`src/rtl/pipe_shift_reg.sv`:
```
// Elastic multi-stage pipeline register: per-stage valid bits, a valid/ready
// handshake with bubble collapse, synchronous reset/flush and an occupancy count.
module pipe_shift_reg #(
    parameter int                 WIDTH     = 32,
    parameter int                 DEPTH     = 4,
    parameter logic [WIDTH-1:0]   RESET_VAL = '0,
    localparam int                CNT_W     = $clog2(DEPTH + 1)
) (
    input  logic             CLK,
    input  logic             RST,
    input  logic             inValid,
    input  logic [WIDTH-1:0] dataIn,
    output logic             inReady,
    input  logic             outReady,
    output logic             outValid,
    output logic [WIDTH-1:0] dataOut,
    input  logic             flush,
    output logic [CNT_W-1:0] count
);

    logic [DEPTH-1:0] v;
    logic [WIDTH-1:0] d [DEPTH];
    logic [DEPTH-1:0] rdy;
    logic             in_fire;
    logic             out_fire;

    // A stage may load when the consumer is taking the tail word or any stage
    // at or downstream of it is empty; written per stage to avoid a ripple loop.
    always_comb begin
        rdy = '0;
        for (int i = 0; i < DEPTH; i++) begin
            rdy[i] = outReady || (|(~v & ({DEPTH{1'b1}} << i)));
        end
    end

    assign inReady  = rdy[0];
    assign outValid = v[DEPTH-1];
    assign dataOut  = d[DEPTH-1];
    assign in_fire  = inValid && rdy[0];
    assign out_fire = v[DEPTH-1] && outReady;

    // NOTE: all sequential state uses non-blocking assignments so every stage
    // samples its upstream neighbour's pre-edge value.
    always_ff @(posedge CLK) begin
        if (RST || flush) begin
            v     <= '0;
            count <= '0;
            // NOTE: the data stages are real flops (not a RAM), so clearing
            // them to RESET_VAL is cheap and makes dataOut defined after reset.
            for (int i = 0; i < DEPTH; i++) begin
                d[i] <= RESET_VAL;
            end
        end else begin
            if (rdy[0]) begin
                v[0] <= inValid;
                d[0] <= dataIn;
            end
            for (int i = 1; i < DEPTH; i++) begin
                if (rdy[i]) begin
                    v[i] <= v[i-1];
                    d[i] <= d[i-1];
                end
            end
            unique case ({in_fire, out_fire})
                2'b10:   count <= count + CNT_W'(1);
                2'b01:   count <= count - CNT_W'(1);
                default: count <= count;
            endcase
        end
    end

endmodule

```
`config.mk`:
```
export PLATFORM = asap7
export DESIGN_NAME = pipe_shift_reg
export DESIGN_NICKNAME = d
export VERILOG_FILES = /design/src/rtl/pipe_shift_reg.sv
export SDC_FILE = /design/constraint.sdc
export NUM_CORES = 1
export LEC_CHECK = 0
export BUFFER_PORTS_ARGS = -buffer_cell BUFx2_ASAP7_75t_R
export CORE_MARGIN = 1
export CORE_UTILIZATION = 25
export CORNER = TC
export DETAILED_ROUTE_END_ITERATION = 10
export PLACE_DENSITY = 0.42
export SLEW_MARGIN = 20
export SYNTH_ARGS = -nofsm -noshare
export SYNTH_HDL_FRONTEND = slang
export SYNTH_SLANG_ARGS = --single-unit
```
`constraint.sdc`:
```
# times in ps, capacitances in fF
create_clock -name CLK -period 230 [get_ports CLK]
set_input_delay 11.5 -clock CLK [delete_from_list [all_inputs] [get_ports CLK]]
set_output_delay 11.5 -clock CLK [all_outputs]
set_load 1 [all_outputs]
```
[Yosys cells after proc, flatten, opt, wreduce, memory -nomap -nowiden]
Memory sizes are Yosys's and may differ from the RTL's.
Index checks and enable logic that the tools add are counted.
Operators by class
  bitwise gates (word level): 5
  reduce and logical (&&, ||, !) cells: 11
  muxes and demuxes: 19
  add/sub/neg operators: 2
  equality and inequality tests: 2
Operators with widths (count)
  two-way mux 32 bit: 4
  two-way mux 1 bit: 14
  one-hot mux 3 bit (2 select lines): 1
  logical OR 1 bit: 5
  NOT 4 bit: 1
  bitwise OR 1 bit: 4
  OR reduction 4 bit: 1
  adder 3 x 1 -> 3 bit, second input constant: 1
  OR reduction 3 bit: 1
  subtractor 3 x 1 -> 3 bit, second input constant: 1
  == test 2 x 1 -> 1 bit, second input constant: 1
  == test 2 bit, second input constant: 1
  logical AND 1 bit: 2
  nonzero test 2 bit: 1
  OR reduction 2 bit: 1
Storage, ports and cells
  input port bits: 37
  flip-flop bits (word level): 7
  output and inout port bits: 37
  memory bits (writable): 128
  logic and storage cells: 45
  memories kept: 1
Memories
  d: depth 4, width 32, rd ports 4, clocked after memory_dff 0, write ports 4, RTL line 22  | logic [WIDTH-1:0] d [DEPTH];

[Logic depth before layout (Yosys ltp)]
Gate-level depths: netlist of the first run.
  word-level depth: 7
  gate-level depth with buffers: 9
  gate-level depth less buffers: 8

[Worst setup path before layout of the first run]
No wires, ideal clock.
  path kind: register to register
  from: register v[3]
  to: register count[2]
  required time: 212.3 ps
  library setup time: 17.7 ps
  cell stages (with the launch flop): 10
  period minus slack after synthesis: 262.0 ps
  path buffers: 1
  arrival time: 244.4 ps
  path slack: -32.0 ps
  cell sequence: DFFHQNx1 -> BUFx3 -> NOR2x1 -> AND2x2 -> INVx1 -> FAx1 -> AND2x2 -> OA211x2 -> NOR3x1 -> OA21x2
Between the ends
  longest elaborated chain between the ends: 6
  elaborated cells on any way between the ends: 9
  classes of those cells: eq/ne (2); mux (1); bitwise (1); reduce/logical (5)
Ends and longest elaborated chain
  from (decl): RTL line 21  | logic [DEPTH-1:0] v;
  from (signal, indexed assignment): RTL line 60  | v[i] <= v[i-1];
  NOT 4 bit: RTL line 32  | rdy[i] = outReady || (|(~v & ({DEPTH{1'b1}} << i)));
  OR reduction 4 bit: RTL line 32
  logical OR 1 bit: RTL line 32
  logical AND 1 bit: RTL line 39  | assign in_fire = inValid && rdy[0];
  == test 2 x 1 -> 1 bit or == test 2 bit (tied branches): RTL line 64  | unique case ({in_fire, out_fire})
  one-hot mux 3 bit (2 select lines) or nonzero test 2 bit (tied branches)
  to (signal assigned): RTL line 65  | 2'b10: count <= count + CNT_W'(1);
  to (signal assigned): RTL line 66  | 2'b01: count <= count - CNT_W'(1);
  to (signal assigned): RTL line 67  | default: count <= count;
  to (decl): RTL line 18  | output logic [CNT_W-1:0] count
Parallel ways exist; a longest one is shown, timed or not.
A chain may end at the register's enable or synchronous reset.

[Final worst setup path of the first run]
Same ends and word-level chain as after synthesis.

==> results.json, run 1 <==
{
  "nets": 704,
  "hold_violations": 0,
  "cpPeakStageDelay_ps": 56,
  "cts_tree": "done",
  "path_delay_family": "compound AO/OA/AOI/OAI gates",
  "final_cell_mix": "BUFx2, DFFHQNx1, INVx1, OA211x2, OAI22x1",
  "routedWlPerCell_um": 1.91,
  "startpoint_type": "flop",
  "crit_fanout": 3,
  "die_w_um": 19.1,
  "synthCells": 499,
  "drv_slew": 0,
  "place_congestion": 0.510,
  "synth_cell_types": 22,
  "place_area_sq_um": 81.2,
  "routed-via-count": 4851,
  "irDropWorstVdd_uv": 5630,
  "antenna_left": 0,
  "syn_area_per_cell_sq_um": 0.147,
  "setup_violations": 68,
  "cap_violations": 0,
  "hpwl_um": 954,
  "yosys_warnings": 1,
  "final_area_sq_um": 99.9,
  "worstPathArrival_ps": 339,
  "drtIter0Drc": 91,
  "htreeDepth": 4,
  "netlist_area_sq_um": 73.5,
  "coreArea_sq_um": 291,
  "area_delta_synth_final_pct": 35.9,
  "synth_area_leaders": "DFFHQNx1, OAI22x1, OA211x2",
  "clkSinkCount": 135,
  "ys_seq_elements": 135,
  "violations": "setup timing",
  "end_kind": "flop",
  "holdCritPathClass": "input port to flop",
  "instances_no_fill": 805,
  "grt_pass1_wl_mm": 2.30,
  "max_freq_mhz": 3840,
  "final_common_cell": "BUFx2",
  "powerDensity_nw_per_um2": 15300,
  "clock_tree.buffer_depth": 2,
  "status": "finished with violations",
  "cts-root-buf": "BUFx4",
  "relSlewSlack_pct": 71.3,
  "fin_crit_ps": 261,
  "pwr-share-comb_pct": 5.7,
  "pin_count": 74,
  "fin_util_pct": 34.3,
  "skew_ps": 6.40,
  "die_area_sq_um": 367,
  "critPathRequiredTime_ps": 308,
  "clk_latency_ps": 86,
  "path_buf_inv": 2,
  "drive_above_1_share_pct": 52.6,
  "critical-path-slowest-cell": "DFFHQNx1",
  "vias_per_cell": 6.03,
  "synth_area_leader_cell": "DFFHQNx1",
  "overflow": 0,
  "drc": 0,
  "crit_path_frequent_cell": "OA21x2",
  "switchingPower_mw": 0.398,
  "cts.clk_slew.worst_paths_ps": 19,
  "synth_top_area_share_pct": 53.6,
  "clockPowerShare_pct": 47.3,
  "grt_start_max_net_pins": 66,
  "fin_crit_sh_pct": 113,
  "swShare_pct": 26.0,
  "dp_slack_ps": -24.4,
  "fp.dieH_um": 19.1,
  "initial_utilization_pct": 25.2,
  "tightest_slew_ps": 91.8,
  "critPathKind": "flop to flop",
  "fin_ws_ps": -30.6,
  "synth_nets": 537,
  "p_int_mw": 1.13,
  "rsz0062_at_grt": "yes",
  "ys_seq_area_share_pct": 53.6,
  "p_seq_share_pct": 47.0,
  "first_global_vias": 4597,
  "grt_usage_pct": 4.99,
  "cts_buffers": 17,
  "whs_ps": 6.70,
  "n_antenna_cell": 0,
  "p_leak_nw": 100,
  "firstDrtPassIters": 4,
  "drt-total-wl_mm": 1.54,
  "portBuffers": 73,
  "path_cells": "BUFx3 -> NOR2x2 -> AND2x4 -> INVx3 -> FAx1 -> AND2x2 -> OA211x2 -> OA21x2 -> OA21x2",
  "rows": 63,
  "place_inst": 651
}
[path summary, 6_finish.rpt]
path | from | endpoint | slack (ps) | cells after the start
worst max register to register | v[3]$_SDFFE_PP0P_ | count[2]$_SDFFE_PP0P_ | -31 | 9
worst min register to register | d[0][60]$_SDFFCE_PN0P_ | d[0][92]$_SDFFCE_PN0P_ | 48 | 1
worst min-delay path | dataIn[18] | d[0][18]$_SDFFCE_PN0P_ | 7 | 5
worst max-delay path | v[3]$_SDFFE_PP0P_ | count[2]$_SDFFE_PP0P_ | -31 | 9
[routing by layer]
metal	routed length [um]	GRT usage [%]	vias to the layer above
M1	-	-	1979
M2	700	11.4	2655
M3	705	9.50	171
M4	92	2.04	46
M5	42	1.56	0
M6	0	0	0
M7	0	0	-
[metrics by stage]
stage | power (mW) | setup TNS, ps
floorplan | 0.778 | -413
global placement | 0.797 | -933
detailed placement | 0.797 | -1207
CTS | 1.54 | -571
global route | 1.57 | -1258
finish | 1.53 | -765
[synth_stat cells, drive strengths merged]
master,count
OR4,2
FA,1
NOR3,1
INV,72
NAND2,65
AO21,2
BUF,70
AND3,1
DFFHQN,135
OA211,68
OR2,2
OAI21,1
OAI22,64
NOR2,4
OR3,3
AOI21,2
OA21,3
AND2,3
[worst reg2reg max path: stages, from the launching register on]
cell and delay, ps:
DFFHQNx1 56, BUFx3 26, NOR2x2 12, AND2x4 21, INVx3 8, FAx1 19, AND2x2 27, OA211x2 39
OA21x2 25, OA21x2 23
[cell families after synthesis]
logic type / Yosys count / synth area share (%)
buffers and inverters: 142 / 11.7
AND/OR/NAND/NOR: 81 / 9.86
flip-flops: 135 / 53.6
AO/OA/AOI/OAI: 140 / 24.6
adder cells (fa/ha/maj): 1 / 0.278
[power groups by stage]
stage | sequential, mW | combinational [mW] | clock [mW]
floorplan | 0.742 | 0.0351 | 0
global placement | 0.744 | 0.0528 | 0
detailed placement | 0.744 | 0.0531 | 0
CTS | 0.720 | 0.0857 | 0.738
global route | 0.719 | 0.0911 | 0.762
finish | 0.720 | 0.0865 | 0.724
[final cells by class]
type | count | area [sq um]
sequential | 135 | 39.4
timing repair buffer | 218 | 19.8
tap | 126 | 3.67
inverter | 72 | 3.25
fill | 1350 | 191
clock buffer | 18 | 3.57
multi-input combinational | 222 | 27.1
clock inverter | 14 | 3.03
[timing repair]
action | in CTS | in global routing
cloned | 5 | 6
hold buffers | 105 | 1
setup buffers | 2 | 4
gates resized for setup | 24 | 37
pin swaps | 11 | 34
setup endpoints to repair | 97 | 102
hold endpoints to repair | 37 | 1
[registers in the layout (all words and copies together) (netlist names)]
signal  cells
count       3
d         128
v           4
No activity file was read; power rests on OpenSTA's default activity.
==> inputs of run 2 (changes only) <==
--- a/config.mk
+++ b/config.mk
@@ -5,12 +5,12 @@
 export SDC_FILE = /design/constraint.sdc
 export NUM_CORES = 1
 export LEC_CHECK = 0
-export BUFFER_PORTS_ARGS = -buffer_cell BUFx2_ASAP7_75t_R
 export CORE_MARGIN = 1
 export CORE_UTILIZATION = 25
 export CORNER = TC
 export DETAILED_ROUTE_END_ITERATION = 10
-export PLACE_DENSITY = 0.42
+export DONT_BUFFER_PORTS = 1
+export PLACE_DENSITY = 0.4
 export SLEW_MARGIN = 20
 export SYNTH_ARGS = -nofsm -noshare
 export SYNTH_HDL_FRONTEND = slang
==> run 2 against run 1 <==
Compared with the run above: the run still ends with setup timing unresolved; final area fell by 1.7%; worst hold slack got worse by 0.79 ps; register-to-register slack got worse by 3 ps; highest routed layer unchanged; sequential power barely moved; clock power rose by 6.5%; largest power group unchanged; die area is the same; sequential share of layout area is 0.68 points higher; critical path depth unchanged; clock-buffer cell count grew 1; non-clock buffer count down 26.
==> results.json, run 2 (same netlist as run 1, synthesis figures left out) <==
{
  "worstPathArrival_ps": 342,
  "tns_ps": -1095,
  "die_area_sq_um": 367,
  "multiInputGateArea_sq_um": 27.0,
  "die_w_um": 19.1,
  "n_antenna_cell": 0,
  "rr_worst_depth": 9,
  "instances_no_fill": 779,
  "overflow": 0,
  "startpoint_type": "flop",
  "drv_slew": 0,
  "final_common_cell": "BUFx2",
  "antenna_left": 0,
  "r2r-start": "v[3]$_SDFFE_PP0P_",
  "max_freq_mhz": 3790,
  "fillers": 1307,
  "vias_per_cell": 5.95,
  "fin_ws_ps": -34.0,
  "cts.clk_slew.worst_paths_ps": 18,
  "drt-total-wl_mm": 1.53,
  "routed-via-count": 4635,
  "grt_pass1_wl_mm": 2.24,
  "seq_area_sq_um": 39.4,
  "area_delta_synth_final_pct": 33.6,
  "first_global_vias": 4414,
  "firstDrtPassIters": 3,
  "place_inst": 583,
  "cts-root-buf": "BUFx4",
  "r2r_end": "count[2]$_SDFFE_PP0P_",
  "dp_slack_ps": -25.2,
  "largest_reg_flops": 128,
  "clk_latency_ps": 87,
  "powerDensity_nw_per_um2": 16100,
  "whs_endpoint": "d[0][14]$_SDFFCE_PN0P_",
  "grt_usage_pct": 4.87,
  "fin_crit_sh_pct": 115,
  "clkSinkCount": 135,
  "routedWlPerCell_um": 1.96,
  "rows": 63,
  "hp-start": "dataIn[14]",
  "fp.dieH_um": 19.1,
  "coreArea_sq_um": 291,
  "cap_violations": 0,
  "irDropWorstVdd_uv": 4460,
  "rsz0062_at_grt": "yes",
  "grt_start_max_net_pins": 49,
  "place_congestion": 0.549,
  "cts_tree": "done",
  "skew_ps": 7.95,
  "fin_util_pct": 33.7,
  "tightest_slew_ps": 82.1,
  "critPathRequiredTime_ps": 308,
  "p_leak_nw": 97.8,
  "drtIter0Drc": 121,
  "pin_count": 74,
  "nets": 678,
  "critPathKind": "flop to flop",
  "relSlewSlack_pct": 74.3,
  "hold_path_depth": 5,
  "end_kind": "flop",
  "setup_violations": 92,
  "drc": 0,
  "fin_crit_ps": 264,
  "cts_buffers": 17,
  "final_cell_mix": "BUFx2, DFFHQNx1, INVx1, OA211x2, OAI22x1",
  "clock_tree.buffer_depth": 2,
  "drive_above_1_share_pct": 50.2,
  "holdCritPathClass": "input port to flop",
  "r2r_setup_slack_ps": -34,
  "top_register": "d",
  "initial_utilization_pct": 25.2,
  "portBuffers": 0,
  "hold_violations": 0,
  "crit_fanout": 3,
  "status": "finished with violations",
  "top_regs": "d: 128 flops, v: 4 flops, count: 3 flops",
  "hpwl_um": 969,
  "violations": "setup timing",
  "htreeDepth": 4
}
run 2: layout make-up:
type,instances,area share [%]
Tap cell,126,3.74
Multi-Input combinational cell,222,27.5
Inverter,72,3.31
Timing Repair Buffer,192,18.4
Sequential cell,135,40.1
Clock inverter,13,2.58
Clock buffer,19,4.32
run 2: report_power, final:
part           leakage [nW]  internal [mW]  total (mW)  switching, mW
Sequential             29.8          0.709       0.720         0.0116
Combinational          59.7         0.0525      0.0862         0.0336
Clock                  8.37          0.430       0.771          0.340
run 2: worst max path at each step:
stage	end	start	slack, ps	cells past startpoint
after floorplan	count[2]$_SDFFE_PP0P_	v[3]$_SDFFE_PP0P_	-20	9
after global placement	count[2]$_SDFFE_PP0P_	v[3]$_SDFFE_PP0P_	-21	8
after detailed placement	count[2]$_SDFFE_PP0P_	v[3]$_SDFFE_PP0P_	-25	8
after CTS	inReady	v[2]$_SDFFE_PP0P_	-36	5
after global routing	inReady	v[2]$_SDFFE_PP0P_	-41	5
final	count[2]$_SDFFE_PP0P_	v[3]$_SDFFE_PP0P_	-34	9
run 2: worst max-delay path, cell delays in order (launching register included):
cell      delay, ps
DFFHQNx1         56
BUFx3            26
NOR2x2           12
AND2x4           21
INVx3             8
FAx1             19
AND2x2           27
OA211x2          39
OA21x2           25
OA21x2           23
run 2: repair_timing:
| action | in CTS | in global routing |
|---|---|---|
| pin swaps | 3 | 35 |
| endpoints found under the hold margin | 105 | 19 |
| setup endpoints to repair | 97 | 109 |
| hold buffers | 125 | 19 |
| gates cloned | 2 | 11 |
| gates resized for setup | 15 | 43 |
| setup buffers | 3 | 4 |
run 2: per-stage QoR:
step	cell area, sq um	total power, mW	hold slack, ps
global placement	76.3	0.784	24.2
CTS	93.4	1.58	-11.5
finish	98.2	1.58	5.91
global route	98.2	1.61	2.12
floorplan	75.7	0.778	22.4
detailed placement	76.3	0.784	24.1
run 2: routing by layer:
layer / up-vias / global-route usage (%) / routed length, um
M1: 1927 / - / -
M2: 2482 / 11.1 / 669
M3: 171 / 8.89 / 708
M4: 55 / 2.01 / 85
M5: 0 / 2.01 / 67
M6: 0 / 0 / 0
M7: - / 0 / 0
==> inputs of run 3 (changes only) <==
--- a/config.mk
+++ b/config.mk
@@ -10,6 +10,7 @@
 export CORNER = TC
 export DETAILED_ROUTE_END_ITERATION = 10
 export DONT_BUFFER_PORTS = 1
+export GPL_ROUTABILITY_DRIVEN = 0
 export PLACE_DENSITY = 0.4
 export SLEW_MARGIN = 20
 export SYNTH_ARGS = -nofsm -noshare
==> constraint.sdc (replaced) <==
# times in ps, capacitances in fF
create_clock -name CLK -period 230 [get_ports CLK]
set_input_delay 46 -clock CLK [delete_from_list [all_inputs] [get_ports CLK]]
set_output_delay 46 -clock CLK [all_outputs]
set_load 1 [all_outputs]
==> run 3 against run 2 <==
Compared with the run above: setup slack got worse by 33 ps; the run still ends with setup timing unresolved; die area is the same; clock power rose by 2%; via count fell by 5.8%; clock skew decreased by 2.6 ps; register-to-register slack is essentially flat; highest routed layer unchanged; largest cell class unchanged; final cell count decreased by 9.5%; sequential power about the same; maximum frequency decreased by 11%.
==> results.json, run 3 (same netlist as run 1, synthesis figures left out) <==
{
  "status": "finished with violations",
  "violations": "setup timing",
  "cts.clk_slew.worst_paths_ps": 17,
  "startpoint": "v[1]$_SDFFE_PP0P_",
  "path_buf_inv": 3,
  "worstPathArrival_ps": 251,
  "cts-root-buf": "BUFx4",
  "final_common_cell": "DFFHQNx1",
  "area_delta_synth_final_pct": 28.2,
  "n_antenna_cell": 0,
  "r2r_end": "count[2]$_SDFFE_PP0P_",
  "coreArea_sq_um": 291,
  "cts_tree": "done",
  "drtIter0Drc": 127,
  "htreeDepth": 4,
  "critPathRequiredTime_ps": 184,
  "wl_m4_um": 76,
  "cts_buffers": 17,
  "holdCritPathClass": "input port to flop",
  "cpPeakStageDelay_ps": 55,
  "hpwl_um": 983,
  "first_global_vias": 4296,
  "pin_count": 74,
  "rows": 63,
  "routed-via-count": 4365,
  "clk_latency_ps": 85,
  "drive_above_1_share_pct": 46.8,
  "dp_slack_ps": -22.3,
  "cap_violations": 0,
  "clock_tree.buffer_depth": 2,
  "max_freq_mhz": 3370,
  "fin_ws_ps": -66.9,
  "path_cells": "OR4x1 -> NOR2x2 -> INVx3 -> BUFx6f -> BUFx6f",
  "setup_violations": 100,
  "powerDensity_nw_per_um2": 16700,
  "grt_pass1_wl_mm": 2.22,
  "p_total_mw": 1.57,
  "p_leak_nw": 96.0,
  "portBuffers": 0,
  "cp_num_cells": 5,
  "rsz0062_at_grt": "yes",
  "drv_slew": 0,
  "fp.dieH_um": 19.1,
  "fin_crit_sh_pct": 129,
  "drc": 0,
  "fin_util_pct": 32.4,
  "drt-total-wl_mm": 1.47,
  "initial_utilization_pct": 25.2,
  "critical-path-slowest-cell": "DFFHQNx1",
  "r2r-start": "v[3]$_SDFFE_PP0P_",
  "vias_per_cell": 6.19,
  "rr_worst_depth": 9,
  "final_cell_mix": "DFFHQNx1, INVx1, BUFx2, OA211x2, OAI22x1",
  "crit_path_frequent_cell": "BUFx6f",
  "path_delay_family": "simple AND/OR/NAND/NOR gates",
  "top_regs": "d: 128 flops, v: 4 flops, count: 3 flops",
  "fin_crit_ps": 297,
  "startpoint_type": "flop",
  "m2_length_um": 643,
  "routedWlPerCell_um": 2.09,
  "die_w_um": 19.1,
  "crit_fanout": 2,
  "antenna_left": 0,
  "firstDrtPassIters": 4,
  "relSlewSlack_pct": 80.6,
  "hold_violations": 0,
  "grt_start_max_net_pins": 43,
  "r2r_setup_slack_ps": -33,
  "route.m3.wl_um": 699,
  "grt_usage_pct": 4.91,
  "worstSetupEndpoint": "inReady",
  "skew_ps": 5.30,
  "top_register": "d",
  "irDropWorstVdd_uv": 5210,
  "largest_reg_flops": 128,
  "clkSinkCount": 135,
  "critPathKind": "flop to primary output",
  "nets": 604,
  "end_kind": "primary output",
  "tightest_slew_ps": 62.0,
  "die_area_sq_um": 367,
  "overflow": 0,
  "fillers": 1268
}
## run 3: changes by cell type in the layout (fill, tap and decap cells not counted), moves of 2 or more
| cell | previous run | this run |
|---|---|---|
| INVx8 | 1 | 4 |
| INVx5 | 0 | 2 |
| BUFx12f | 14 | 16 |
| NAND2x1 | 44 | 26 |
| CKINVDCx8 | 0 | 2 |
| BUFx2 | 144 | 69 |
| NAND2x2 | 21 | 39 |
| INVx6 | 5 | 1 |
| CKINVDCx5p33 | 3 | 1 |
## run 3: worst min path at each step
stage	start	end	slack [ps]	cells past startpoint
after floorplan	d[0][105]$_SDFFCE_PN0P_	d[0][105]$_SDFFCE_PN0P_	51	1
after global placement	d[0][57]$_SDFFCE_PN0P_	d[0][89]$_SDFFCE_PN0P_	52	1
after detailed placement	d[0][114]$_SDFFCE_PN0P_	d[0][114]$_SDFFCE_PN0P_	52	1
after CTS	RST	v[1]$_SDFFE_PP0P_	3	3
after global routing	dataIn[8]	d[0][8]$_SDFFCE_PN0P_	2	3
final	RST	v[1]$_SDFFE_PP0P_	6	3
## run 3: worst min-delay path, delay by kind of cell
kind	cells	cell delay, ps
buffers and inverters	1	25
and+or+nand+nor	1	21
AOI/OAI and AO/OA	1	10
## run 3: through the flow
step | cell area, sq um | hold WS [ps] | std cells | setup TNS, ps
final | 94.2 | 5.55 | 705 | -1234
after global routing | 94.2 | 1.76 | 705 | -1868
after CTS | 91.6 | 3.09 | 701 | -764
after detailed placement | 76.9 | 52.4 | 589 | -999
after global placement | 76.9 | 52.1 | 589 | -971
after floorplan | 75.7 | 50.9 | 499 | -413
## run 3: timing repair
| action | in CTS | in global routing |
|---|---|---|
| hold buffers | 69 | 0 |
| endpoints found under the hold margin | 36 | 0 |
| gates resized for setup | 33 | 38 |
| cloned | 6 | 4 |
| setup buffers | 5 | 3 |
| pin swaps | 24 | 19 |
| setup endpoints to repair | 100 | 100 |
## run 3: power breakdown
| group | total (mW) | switching [mW] | internal [mW] | leakage (nW) |
|---|---|---|---|---|
| logic | 0.0637 | 0.0275 | 0.0362 | 57.6 |
| registers | 0.721 | 0.0127 | 0.708 | 29.8 |
| clock network | 0.790 | 0.354 | 0.436 | 8.68 |
## run 3: final cells by class
cell class / instances / area (sq um) / share of cell area [%]
repair buffers: 118 / 13.0 / 13.8
clock inverters: 13 / 2.64 / 2.80
clock buffers: 19 / 4.24 / 4.50
well taps: 126 / 3.67 / 3.90
inverters: 72 / 3.25 / 3.45
flip-flops and latches: 135 / 39.4 / 41.8
multi-input cells: 222 / 28.0 / 29.8
## run 3: layer usage
| metal | share of wire [%] | vias to the layer above | GRT usage (%) |
|---|---|---|---|
| M1 | - | 1779 | - |
| M2 | 44 | 2389 | 11.0 |
| M3 | 47 | 139 | 9.50 |
| M4 | 5.2 | 58 | 1.96 |
| M5 | 3.5 | 0 | 1.58 |
| M6 | 0 | 0 | 0 |
| M7 | 0 | - | 0 |
